**src/rtl/vga_fb_reader.sv**
```systemverilog
// rtl/vga_fb_reader.sv - VGA timing generator that streams a row-major frame buffer to the DAC.
// Three-stage pipeline: address register, one-clock buffer read, output register with syncs aligned.
module vga_fb_reader #(
    parameter int H_ACTIVE = 640,
    parameter int H_FP     = 16,
    parameter int H_SYNC   = 96,
    parameter int H_BP     = 48,
    parameter int V_ACTIVE = 480,
    parameter int V_FP     = 10,
    parameter int V_SYNC   = 2,
    parameter int V_BP     = 33
) (
    input  logic        i_clk,
    input  logic        i_rst,
    input  logic        i_en,
    output logic [18:0] o_rd_addr,
    input  logic [11:0] i_rd_data,
    output logic [11:0] o_rgb,
    output logic        o_hsync,
    output logic        o_vsync,
    output logic        o_frame_start
);
    localparam int H_TOTAL  = H_ACTIVE + H_FP + H_SYNC + H_BP;
    localparam int V_TOTAL  = V_ACTIVE + V_FP + V_SYNC + V_BP;
    localparam int HW       = $clog2(H_TOTAL);
    localparam int VW       = $clog2(V_TOTAL);
    localparam int HS_START = H_ACTIVE + H_FP;
    localparam int HS_END   = H_ACTIVE + H_FP + H_SYNC - 1;
    localparam int VS_START = V_ACTIVE + V_FP;
    localparam int VS_END   = V_ACTIVE + V_FP + V_SYNC - 1;

    typedef enum logic {IDLE, RUN} state_t;

    state_t        state_q, state_d;
    logic [HW-1:0] h_q, h_d;
    logic [VW-1:0] v_q, v_d;
    logic [18:0]   rd_addr_q, rd_addr_d;
    logic          act1_q, act1_d, hs1_q, hs1_d, vs1_q, vs1_d, fs1_q, fs1_d;
    logic          act2_q, act2_d, hs2_q, hs2_d, vs2_q, vs2_d, fs2_q, fs2_d;
    logic [11:0]   rgb_q, rgb_d;
    logic          hsync_q, hsync_d, vsync_q, vsync_d, frame_start_q, frame_start_d;

    logic line_end, frame_end, origin, running, active0, hs0, vs0;

    always_comb begin
        line_end  = (h_q == HW'(H_TOTAL - 1));
        frame_end = line_end && (v_q == VW'(V_TOTAL - 1));
        origin    = (h_q == '0) && (v_q == '0);
        running   = (state_q == RUN);
        active0   = (h_q < HW'(H_ACTIVE)) && (v_q < VW'(V_ACTIVE)) && running;
        hs0       = (h_q >= HW'(HS_START)) && (h_q <= HW'(HS_END));
        vs0       = (v_q >= VW'(VS_START)) && (v_q <= VW'(VS_END));

        h_d = line_end ? '0 : h_q + HW'(1);
        v_d = v_q;
        if (line_end) begin
            v_d = frame_end ? '0 : v_q + VW'(1);
        end

        // i_en only takes effect for the frame that starts on the next clock
        state_d = state_q;
        if (frame_end) begin
            state_d = i_en ? RUN : IDLE;
        end

        // Address advances on each active pixel; the origin restarts it so it never wraps mid-frame
        if (origin || !running) begin
            rd_addr_d = '0;
        end else if (active0) begin
            rd_addr_d = rd_addr_q + 19'd1;
        end else begin
            rd_addr_d = rd_addr_q;
        end

        act1_d = active0;
        hs1_d  = hs0;
        vs1_d  = vs0;
        fs1_d  = active0 && origin;

        act2_d = act1_q;
        hs2_d  = hs1_q;
        vs2_d  = vs1_q;
        fs2_d  = fs1_q;

        rgb_d         = act2_q ? i_rd_data : 12'd0;
        hsync_d       = ~hs2_q;
        vsync_d       = ~vs2_q;
        frame_start_d = fs2_q;
    end

    always_ff @(posedge i_clk) begin
        if (i_rst) begin
            state_q       <= IDLE;
            h_q           <= '0;
            v_q           <= '0;
            rd_addr_q     <= '0;
            act1_q        <= 1'b0;
            hs1_q         <= 1'b0;
            vs1_q         <= 1'b0;
            fs1_q         <= 1'b0;
            act2_q        <= 1'b0;
            hs2_q         <= 1'b0;
            vs2_q         <= 1'b0;
            fs2_q         <= 1'b0;
            rgb_q         <= '0;
            hsync_q       <= 1'b1;
            vsync_q       <= 1'b1;
            frame_start_q <= 1'b0;
        end else begin
            state_q       <= state_d;
            h_q           <= h_d;
            v_q           <= v_d;
            rd_addr_q     <= rd_addr_d;
            act1_q        <= act1_d;
            hs1_q         <= hs1_d;
            vs1_q         <= vs1_d;
            fs1_q         <= fs1_d;
            act2_q        <= act2_d;
            hs2_q         <= hs2_d;
            vs2_q         <= vs2_d;
            fs2_q         <= fs2_d;
            rgb_q         <= rgb_d;
            hsync_q       <= hsync_d;
            vsync_q       <= vsync_d;
            frame_start_q <= frame_start_d;
        end
    end

    assign o_rd_addr     = rd_addr_q;
    assign o_rgb         = rgb_q;
    assign o_hsync       = hsync_q;
    assign o_vsync       = vsync_q;
    assign o_frame_start = frame_start_q;
endmodule

```
**config.mk**
```make
export PLATFORM = ihp-sg13g2
export DESIGN_NAME = vga_fb_reader
export DESIGN_NICKNAME = d
export VERILOG_FILES = /design/src/rtl/vga_fb_reader.sv
export SDC_FILE = /design/constraint.sdc
export NUM_CORES = 1
export LEC_CHECK = 0
export BUFFER_PORTS_ARGS = -buffer_cell sg13g2_buf_2
export CAP_MARGIN = 20
export CELL_PAD_IN_SITES_DETAIL_PLACEMENT = 1
export CELL_PAD_IN_SITES_GLOBAL_PLACEMENT = 2
export CORE_AREA = 18 18 135 138
export CTS_CLUSTER_SIZE = 8
export DETAILED_ROUTE_END_ITERATION = 7
export DIE_AREA = 0 0 153 156
export GPL_TIMING_DRIVEN = 0
export PLACE_DENSITY = 0.9
export SLEW_MARGIN = 0
export SYNTH_ARGS = -nofsm -noshare
export SYNTH_HDL_FRONTEND = slang
export SYNTH_SLANG_ARGS = --single-unit
```
**constraint.sdc**
```tcl
create_clock -name i_clk -period 1.6 [get_ports i_clk]
set_input_delay 0.08 -clock i_clk [delete_from_list [all_inputs] [get_ports i_clk]]
set_output_delay 0.08 -clock i_clk [all_outputs]
set_load 0.02 [all_outputs]
```
==> results of run 1 <==
worst min-delay path by stage:
stage	from	endpoint	cells after the start
final	i_rst	vs1_q$_SDFF_PP0_	3
after global routing	i_rst	o_rgb[4]$_SDFF_PP0_	3
after floorplan	i_rd_data[0]	o_rgb[0]$_SDFF_PP0_	1
after global placement	i_rd_data[11]	o_rgb[11]$_SDFF_PP0_	2
after detailed placement	i_rd_data[6]	o_rgb[6]$_SDFF_PP0_	2
after CTS	i_rst	vs1_q$_SDFF_PP0_	3
worst max-delay path: stages (launching register included):
cell and delay [ns]:
dfrbpq_2 0.19, or4_1 0.22, nor4_2 0.17, nand4_1 0.16, nand3b_1 0.15, buf_4 0.15, buf_1 0.11, buf_4 0.13
nor2_1 0.05
final cells by class:
class                      count  area [um^2]
buffer                         9         65.3
clock buffer                  17          392
clock inverter                 1         5.44
fill                         932         6920
inverter                       7         38.1
multi-input combinational    180         1850
sequential                    63         3090
tie                           63          457
timing repair buffer          86          847
registers in the layout, summed over array words and instances (netlist names):
signal / cells
o_rd_addr: 19
act1_q: 1
v_q: 10
vs1_q: 1
o_frame_start: 1
fs1_q: 1
vs2_q: 1
hs2_q: 1
o_hsync: 1
running: 1
o_vsync: 1
frame_start_d: 1
act2_q: 1
h_q: 10
o_rgb: 12
hs1_q: 1
what timing repair did:
action                                 in CTS  in global routing
setup endpoints to repair                   8                 15
pin swaps                                   1                  6
endpoints found under the hold margin      13                  0
hold buffers                               13                  0
setup buffers                              10                  9
resized for setup                           3                  8
layout by cell type, fill, tap and decap left out, drive strengths merged:
| cell | count |
|---|---|
| buf | 99 |
| tiehi | 63 |
| dfrbpq | 63 |
| nor2 | 38 |
| xnor2 | 20 |
| xor2 | 15 |
| and2 | 14 |
| nand2 | 14 |
| dlygate4sd3 | 13 |
| nor4 | 13 |
| nand3 | 11 |
| nor2b | 9 |
| nand4 | 9 |
| inv | 8 |
| nor3 | 7 |
| o21ai | 5 |
| or2 | 5 |
| a21oi | 4 |
| nand2b | 4 |
| and4 | 3 |
| or3 | 3 |
| or4 | 3 |
| nand3b | 2 |
| and3 | 1 |
logic make-up (layout without fill, tap and decap cells):
| family | after synthesis | after routing | share of synthesized area [%] |
|---|---|---|---|
| compound gates | 9 | 9 | 1.62 |
| xor+xnor | 35 | 35 | 10.1 |
| buf+inv | 17 | 120 | 2.20 |
| flops | 63 | 63 | 61.2 |
| other cells | 1 | 63 | 0.144 |
| simple gates | 136 | 136 | 24.7 |
layer usage:
metal	vias up	wire [um]
Metal1	1196	-
Metal2	895	5350
Metal3	6	3620
Metal4	0	25
Metal5	-	0
through the flow:
step,power [mW],instance area (um^2),hold WS (ns),TNS (ns),cells
after global routing,3.51,6750,0.0158,0,426
after CTS,3.43,6690,0.0107,0,421
final,3.40,6750,0.0103,0,426
after global placement,2.20,5930,0.230,0,371
after detailed placement,2.21,5990,0.233,-1.10,380
after floorplan,2.19,5490,0.167,0,323
report_power, final:
group / switching [mW] / internal, mW
sequential: 0.00534 / 2.13
combinational: 0.0410 / 0.0438
clock: 0.424 / 0.753
==> key figures, run 1 <==
Run status
  • Outcome: finished with violations
  • Failing checks: max-fanout violations

Logic synthesis
  • Number of distinct library cells after synthesis: 25
  • Top cells by area, synth: dfrbpq_1, xnor2_1, nor2_1
  • Synth Instances: 261
  • Post-synthesis sequential area ratio: 61.2%
  • Largest area contributor in the netlist: dfrbpq_1
  • Most frequent cell after synthesis: dfrbpq_1
  • Top cells by count, synth: dfrbpq_1, nor2_1, xnor2_1
  • Main flop type after synthesis: dfrbpq_1
  • Syn avg cell area: 19.3 um^2
  • Synth Cell Area: 5040 um^2
  • Yosys reg bits: 63
  • Yosys top cell area share: 61.2%
  • Synth Warn #: 1

STA
  • Final setup vio count: 0
  • Worst slew pin tran: 0.205 ns
  • Skew final: 0.00443 ns
  • Fmax achieved: 685 MHz
  • Hold Violations, Final: 0
  • PnR worst setup slack: 0.141 ns
  • Unrepaired setup endpoints after global routing: false
  • Max-slew headroom: 91.8%
  • Max-fanout violation count: 1
  • Final min period: 1.46 ns
  • Crit share post-route: 91.2%
  • Count of final max-slew check failures: 0

Layout
  • ANT cells: 0
  • Area grow syn2layout: 33.8%
  • Fraction of layout cells with a size suffix above 1: 17.8%
  • Nets: 442
  • Utilization after layout: 49.4%

Global route
  • Global Route Metal4 Usage: 0%
  • Total grt overflow: 0
  • GRT busiest layer: Metal2
  • Pin count of the biggest net entering global routing: 17
  • Metal2 Track Usage GR: 15.4%
  • All-Layer GR Usage: 5.48%
  • First-pass GRT wire length: 14400 um
  • Vias in the first global route: 2228
  • Initial antenna violation count: 0
  • Metal3 Usage GRT: 7.63%

Die
  • Initial core utilization: 36.9%
  • Std cell rows: 31
  • I/O pin cnt: 49
  • Die X: 153 um
  • Taps Inserted: 0
  • Core area: 13700 um^2
  • Die Ht: 156 um
  • Die Area: 23900 um^2

Clock network
  • CTS Buf Count: 17
  • Clk slew on worst S/H paths: 0.03 ns
  • Root buffer cell: buf_4
  • CTS tree: done
  • CTS Buffer Depth: 2
  • Clock sinks: 63
  • Clock latency reported for the late side of the worst-skew pair: 0.33 ns
  • CTS H-tree depth: 4

Drt
  • Drt drc: 0
  • Pre-Repair DR Iteration Count: 3
  • DR WL/cell: 21.1 um
  • DR iter-0 viols: 60
  • Vias per std cell: 4.92
  • DR vias: 2097
  • ANT nets after route: 0
  • Final wirelength: 8990 um

Min path
  • Min-delay worst type: in -> reg

Power and ir drop
  • Cell Pwr Density: 504 nW/um^2
  • VDD IR-drop max: 5270 uV
  • Leak: 426 nW

Critical path
  • Max FO, Critical Path: 8
  • Worst setup endpoint: o_rd_addr[17]$_SDFFE_PP0P_
  • Reg2reg path depth: 8
  • CP Capture Type: flip-flop
  • Setup crit start kind: flip-flop
  • Worst endpoint data arrival time: 1.67 ns
  • Worst path required time: 1.81 ns
  • Worst reg2reg endpoint: o_rd_addr[17]$_SDFFE_PP0P_
  • Crit Path Class: reg -> reg
  • Reg2reg start: v_q[6]$_SDFFE_PP0P_
  • R2r setup slk: 0.14 ns
  • CP startpoint: v_q[6]$_SDFFE_PP0P_

Placed design
  • Number of port buffers: 48
  • DP Worst Slack: -0.146 ns
  • Hpwl dp: 6460 um
  • Routability-driven placement congestion ratio: 0.496

Flow run
  • Maxcap violations: 0
Note: power is estimated with default switching activity, not from simulation.
==> inputs of run 2 (changes only) <==
Settings changed: BUFFER_PORTS_ARGS -buffer_cell sg13g2_buf_2 to -buffer_cell sg13g2_buf_1.
==> run 2 against run 1 <==
Against the previous run: the run still ends with max-fanout violations unresolved; fmax down 3.8%; via count is 1.2% lower; cell count rose by 0.23%; clock power about the same; flip-flop and latch count stayed put; largest cell class unchanged.
==> key figures, run 2 (synthesized netlist as in run 1, its figures left out) <==
Run status
  • Outcome: finished with violations
  • Failing checks: max-fanout violations

Die
  • Taps Inserted: 0
  • I/O pin cnt: 49
  • Std cell rows: 31
  • Core area: 13700 um^2
  • Die X: 153 um
  • Die Ht: 156 um
  • Die Area: 23900 um^2
  • Initial core utilization: 36.9%

Global route
  • Initial antenna violation count: 0
  • GRT busiest layer: Metal2
  • All-Layer GR Usage: 5.34%
  • Global Route Metal4 Usage: 0%
  • Vias in the first global route: 2198
  • Pin count of the biggest net entering global routing: 17
  • Metal2 Track Usage GR: 14.5%
  • Total grt overflow: 0
  • Metal3 Usage GRT: 7.82%
  • First-pass GRT wire length: 14200 um

STA
  • Final min period: 1.52 ns
  • Count of final max-slew check failures: 0
  • Max-fanout violation count: 1
  • PnR worst setup slack: 0.0830 ns
  • Max-slew headroom: 92.4%
  • Hold Violations, Final: 0
  • Final setup vio count: 0
  • Worst slew pin tran: 0.190 ns
  • Skew final: 0.00401 ns
  • Crit share post-route: 94.8%
  • Fmax achieved: 659 MHz

Power and ir drop
  • Leak: 423 nW
  • VDD IR-drop max: 5770 uV
  • Cell Pwr Density: 510 nW/um^2

Layout
  • Final Non-Filler Cells: 427
  • Utilization after layout: 48.8%
  • Most frequent cells in the layout: buf_1, tiehi, dfrbpq_1
  • Fin area: 6680 um^2
  • Area grow syn2layout: 32.4%
  • Leading cell type in the layout, fill and taps excluded: buf_1
  • ANT cells: 0
  • Max reg flops: 19
  • Fraction of layout cells with a size suffix above 1: 7.03%
  • # fillers: 947
  • Nets: 443

Critical path
  • Most used cell, CP: buf_1
  • Worst path top cell family by delay: buffers and inverters
  • Worst setup endpoint: fs1_q$_SDFF_PP0_
  • Reg2reg path depth: 12
  • Max FO, Critical Path: 5
  • Reg2reg start: v_q[6]$_SDFFE_PP0P_
  • Worst path slowest cell: or4_1
  • Critical path depth: 12
  • Max incr delay on CP: 0.22 ns
  • Bufs and invs on worst path: 8
  • CP Capture Type: flip-flop
  • CP startpoint: v_q[6]$_SDFFE_PP0P_
  • Crit Path Class: reg -> reg
  • Setup crit start kind: flip-flop
  • Worst path required time: 1.81 ns
  • Cell Chain, Critical Path: or4_1, nor4_2, nand4_1, buf_1, buf_1, buf_1, buf_1, buf_2, buf_2, buf_1, buf_1, nor2b_1
  • Worst endpoint data arrival time: 1.73 ns
  • R2r setup slk: 0.08 ns
  • Worst reg2reg endpoint: fs1_q$_SDFF_PP0_

Drt
  • Pre-Repair DR Iteration Count: 4
  • Final wirelength: 8780 um
  • DR vias: 2071
  • ANT nets after route: 0
  • DR WL/cell: 20.6 um
  • Drt drc: 0
  • Vias per std cell: 4.85
  • DR iter-0 viols: 87

Clock network
  • Clock latency reported for the late side of the worst-skew pair: 0.33 ns
  • Root buffer cell: buf_4
  • CTS Buffer Depth: 2
  • Clock sinks: 63
  • CTS tree: done
  • CTS H-tree depth: 4
  • CTS Buf Count: 17
  • Clk slew on worst S/H paths: 0.03 ns

Flow run
  • Maxcap violations: 0

Placed design
  • Number of port buffers: 48
  • DP Worst Slack: -0.140 ns
  • Routability-driven placement congestion ratio: 0.495
  • Hpwl dp: 6330 um
  • Placed cells: 380
  • Placed cell area: 5900 um^2

Min path
  • Min-delay worst type: in -> reg
## run 2: cell count changes in the layout (fill, tap and decap cells not counted), sizes merged
cell / change
buf: +1
## run 2: worst min-delay path by stage
stage / start / to / cells past startpoint
floorplan: i_rd_data[0] / o_rgb[0]$_SDFF_PP0_ / 1
global placement: i_rd_data[11] / o_rgb[11]$_SDFF_PP0_ / 2
detailed placement: i_rd_data[9] / o_rgb[9]$_SDFF_PP0_ / 2
CTS: i_rst / vs1_q$_SDFF_PP0_ / 3
global route: i_rst / vs1_q$_SDFF_PP0_ / 3
finish: i_rst / vs1_q$_SDFF_PP0_ / 3
## run 2: cell type report
cell class,instances,area [um^2],share of cell area (%)
repair buffers,87,777,11.6
inverters,7,38.1,0.571
clock inverters,1,5.44,0.0815
clock buffers,17,392,5.87
multi-input cells,180,1850,27.7
plain buffers,9,65.3,0.979
flip-flops and latches,63,3090,46.3
tie cells,63,457,6.85
## run 2: metal layers
metal	routed length, um	vias to the layer above
Metal3	3590	10
Metal5	0	-
Metal4	28	0
Metal2	5170	865
Metal1	-	1196
## run 2: worst register-to-register path: cells and delay by family (launching register included)
kind | cells | stage delay [ns]
flip-flops | 1 | 0.20
buffers and inverters | 8 | 0.60
AND/OR/NAND/NOR | 4 | 0.60
## run 2: metrics by stage
| step | power [mW] | hold slack (ns) | TNS [ns] |
|---|---|---|---|
| 4_1_cts | 3.44 | 0.0680 | 0 |
| 6_report | 3.41 | 0.0658 | 0 |
| 3_3_place_gp | 2.20 | 0.225 | 0 |
| 3_5_place_dp | 2.20 | 0.228 | -1.07 |
| 5_1_grt | 3.52 | 0.0849 | -0.00974 |
| 2_1_floorplan | 2.19 | 0.167 | 0 |
## run 2: where the power goes
group / internal [mW] / switching, mW
sequential: 2.13 / 0.00510
combinational: 0.0422 / 0.0416
clock: 0.753 / 0.432
## run 2: timing repair
item | in CTS | in global routing
pin swaps | 1 | 5
setup endpoints to repair | 8 | 15
endpoints found under the hold margin | 13 | 0
hold buffers | 13 | 0
setup buffers | 10 | 9
gates resized for setup | 3 | 8
==> inputs of run 3 (changes only) <==
Settings changed: ABC_AREA set to 1, PLACE_DENSITY 0.9 to 0.91.
==> run 3 against run 2 <==
Against the previous run: the flow still finishes with violations (max-fanout violations); final area is 0.63% lower; fmax is 2.9% lower; clock-buffer cell count stayed put; clock skew hardly changed; non-clock buffer count is 5 lower; total power is 0.59% lower; synthesized area is 2.1% lower; critical endpoint is now o_rd_addr[16]$_SDFFE_PP0P_.
==> key figures, run 3 <==
Logic synthesis
  • Synth Cell Area: 4940 um^2
  • Top cells by area, synth: dfrbpq_1, nor2_1, nor3_1
  • Number of distinct library cells after synthesis: 25
  • Yosys top cell area share: 62.5%
  • Top cells by count, synth: dfrbpq_1, nor2_1, inv_1
  • Synth Instances: 287
  • Syn avg cell area: 17.2 um^2
  • Largest area contributor in the netlist: dfrbpq_1
  • Post-synthesis sequential area ratio: 62.5%
  • Synth Warn #: 1
  • Main flop type after synthesis: dfrbpq_1
  • Yosys reg bits: 63
  • Most frequent cell after synthesis: dfrbpq_1

Layout
  • ANT cells: 0
  • Fraction of layout cells with a size suffix above 1: 11.4%
  • Leading cell type in the layout, fill and taps excluded: buf_1
  • Max reg flops: 19
  • Area grow syn2layout: 34.4%
  • Nets: 471
  • Utilization after layout: 48.5%
  • Most frequent cells in the layout: buf_1, tiehi, dfrbpq_1

Drt
  • DR vias: 2271
  • Final wirelength: 9580 um
  • Pre-Repair DR Iteration Count: 4
  • Vias per std cell: 4.99
  • Drt drc: 0
  • ANT nets after route: 0
  • DR WL/cell: 21.1 um
  • DR iter-0 viols: 113

Clock network
  • CTS Buffer Depth: 2
  • CTS tree: done
  • CTS H-tree depth: 4
  • CTS Buf Count: 17
  • Root buffer cell: buf_4
  • Clk slew on worst S/H paths: 0.03 ns
  • Clock latency reported for the late side of the worst-skew pair: 0.33 ns
  • Clock sinks: 63

Critical path
  • Bufs and invs on worst path: 2
  • Most used cell, CP: nor2_2
  • Max incr delay on CP: 0.19 ns
  • Worst path slowest cell: dfrbpq_2
  • CP Capture Type: flip-flop
  • Max FO, Critical Path: 5
  • Cell Chain, Critical Path: inv_4, nor2_2, nand3_1, nor2_2, nand4_1, nor3_2, nand4_1, nor3_2, buf_1, and2_1, nor2_2, nor2_2
  • Worst path top cell family by delay: simple AND/OR/NAND/NOR gates
  • R2r setup slk: 0.04 ns
  • Setup crit start kind: flip-flop
  • Worst path required time: 1.81 ns
  • Worst endpoint data arrival time: 1.77 ns
  • Crit Path Class: reg -> reg

Die
  • I/O pin cnt: 49
  • Taps Inserted: 0
  • Core area: 13700 um^2
  • Die Area: 23900 um^2
  • Die X: 153 um
  • Initial core utilization: 36.1%
  • Std cell rows: 31
  • Die Ht: 156 um

Global route
  • Initial antenna violation count: 0
  • Total grt overflow: 0
  • First-pass GRT wire length: 14800 um
  • Pin count of the biggest net entering global routing: 17
  • Vias in the first global route: 2300
  • All-Layer GR Usage: 5.65%

Placed design
  • Number of port buffers: 48
  • Hpwl dp: 6960 um
  • Routability-driven placement congestion ratio: 0.501

STA
  • Unrepaired setup endpoints after global routing: true
  • Count of final max-slew check failures: 0
  • Hold Violations, Final: 0
  • Skew final: 0.00404 ns
  • Final min period: 1.56 ns
  • Final setup vio count: 0
  • Fmax achieved: 640 MHz
  • Max-fanout violation count: 1
  • Max-slew headroom: 91.2%
  • Crit share post-route: 97.6%
  • Worst slew pin tran: 0.221 ns

Power and ir drop
  • VDD IR-drop max: 6210 uV
  • Leak: 423 nW
  • Final Power: 3.39 mW
  • Cell Pwr Density: 510 nW/um^2

Run status
  • Failing checks: max-fanout violations
  • Outcome: finished with violations

Flow run
  • Maxcap violations: 0

Min path
  • Min-delay worst type: reg -> reg
==> run 3: cell types whose count changed after synthesis, sizes merged, moves of 7 or more <==
cell   delta
and2      -9
buf       -7
inv      +33
nand2    +16
nor2     +14
nor2b    +13
nor3     +31
xnor2    -18
xor2     -15
==> run 3: stage by stage <==
step           cell area, um^2  hold WS (ns)  setup slack [ns]  std cells  TNS, ns
2_1_floorplan             5390         0.141             0.121        349        0
3_3_place_gp              5740         0.229           -0.0589        397  -0.0932
3_5_place_dp              5770         0.230            -0.148        402   -0.637
4_1_cts                   6440         0.250           -0.0205        438  -0.0205
5_1_grt                   6630         0.245            -0.148        455   -0.523
6_report                  6630         0.253            0.0385        455        0
==> run 3: final cells by class <==
class | count | area, um^2
tie | 63 | 457
buffer | 3 | 21.8
multi-input combinational | 180 | 1670
clock buffer | 17 | 392
fill | 954 | 7030
timing repair buffer | 88 | 766
clock inverter | 1 | 5.44
inverter | 40 | 227
sequential | 63 | 3100
==> run 3: cell families (layout without fill, tap and decap cells) <==
family,after synthesis,in the layout,synth area share [%]
AOI/OAI and AO/OA,6,6,1.18
xor gates and xnor gates,2,2,0.588
buffers and inverters,43,149,5.00
DFF,63,63,62.5
other,1,63,0.147
and+or+nand+nor,172,172,30.6
==> run 3: repair_timing <==
action,CTS,global route
setup buffers,4,17
pin swaps,3,10
endpoints found under the setup margin,11,18
hold buffers,14,0
resized for setup,1,21
hold endpoints to repair,15,0
==> run 3: path summary, 6_finish.rpt <==
kind,startpoint,to,cells after the start
setup / recovery,running$_SDFFE_PP0P_,o_rd_addr[16]$_SDFFE_PP0P_,12
hold reg to reg,vs2_q$_SDFF_PP0_,o_vsync$_SDFF_PP1_,1
hold / removal,vs2_q$_SDFF_PP0_,o_vsync$_SDFF_PP1_,1
setup reg to reg,running$_SDFFE_PP0P_,o_rd_addr[16]$_SDFFE_PP0P_,12
==> run 3: worst register-to-register path: cells and delay by family, from the launching register on <==
family / cells / stage delay, ns
buffers and inverters: 2 / 0.14
flip-flops: 1 / 0.19
AND/OR/NAND/NOR: 10 / 1.10
==> run 3: metal layers <==
layer	part of all wire, %	vias to the layer above	wire length (um)	GRT usage (%)
Metal3	39	22	3700	7.99
Metal5	0	-	0	0
Metal1	-	1250	-	-
Metal2	60	999	5790	15.7
Metal4	0.97	0	93	0
==> run 3: report_power, final <==
part	total [mW]	internal [mW]	switching [mW]
logic	0.0759	0.0351	0.0408
registers	2.13	2.13	0.00199
clock network	1.18	0.753	0.425
total	3.39	2.92	0.467
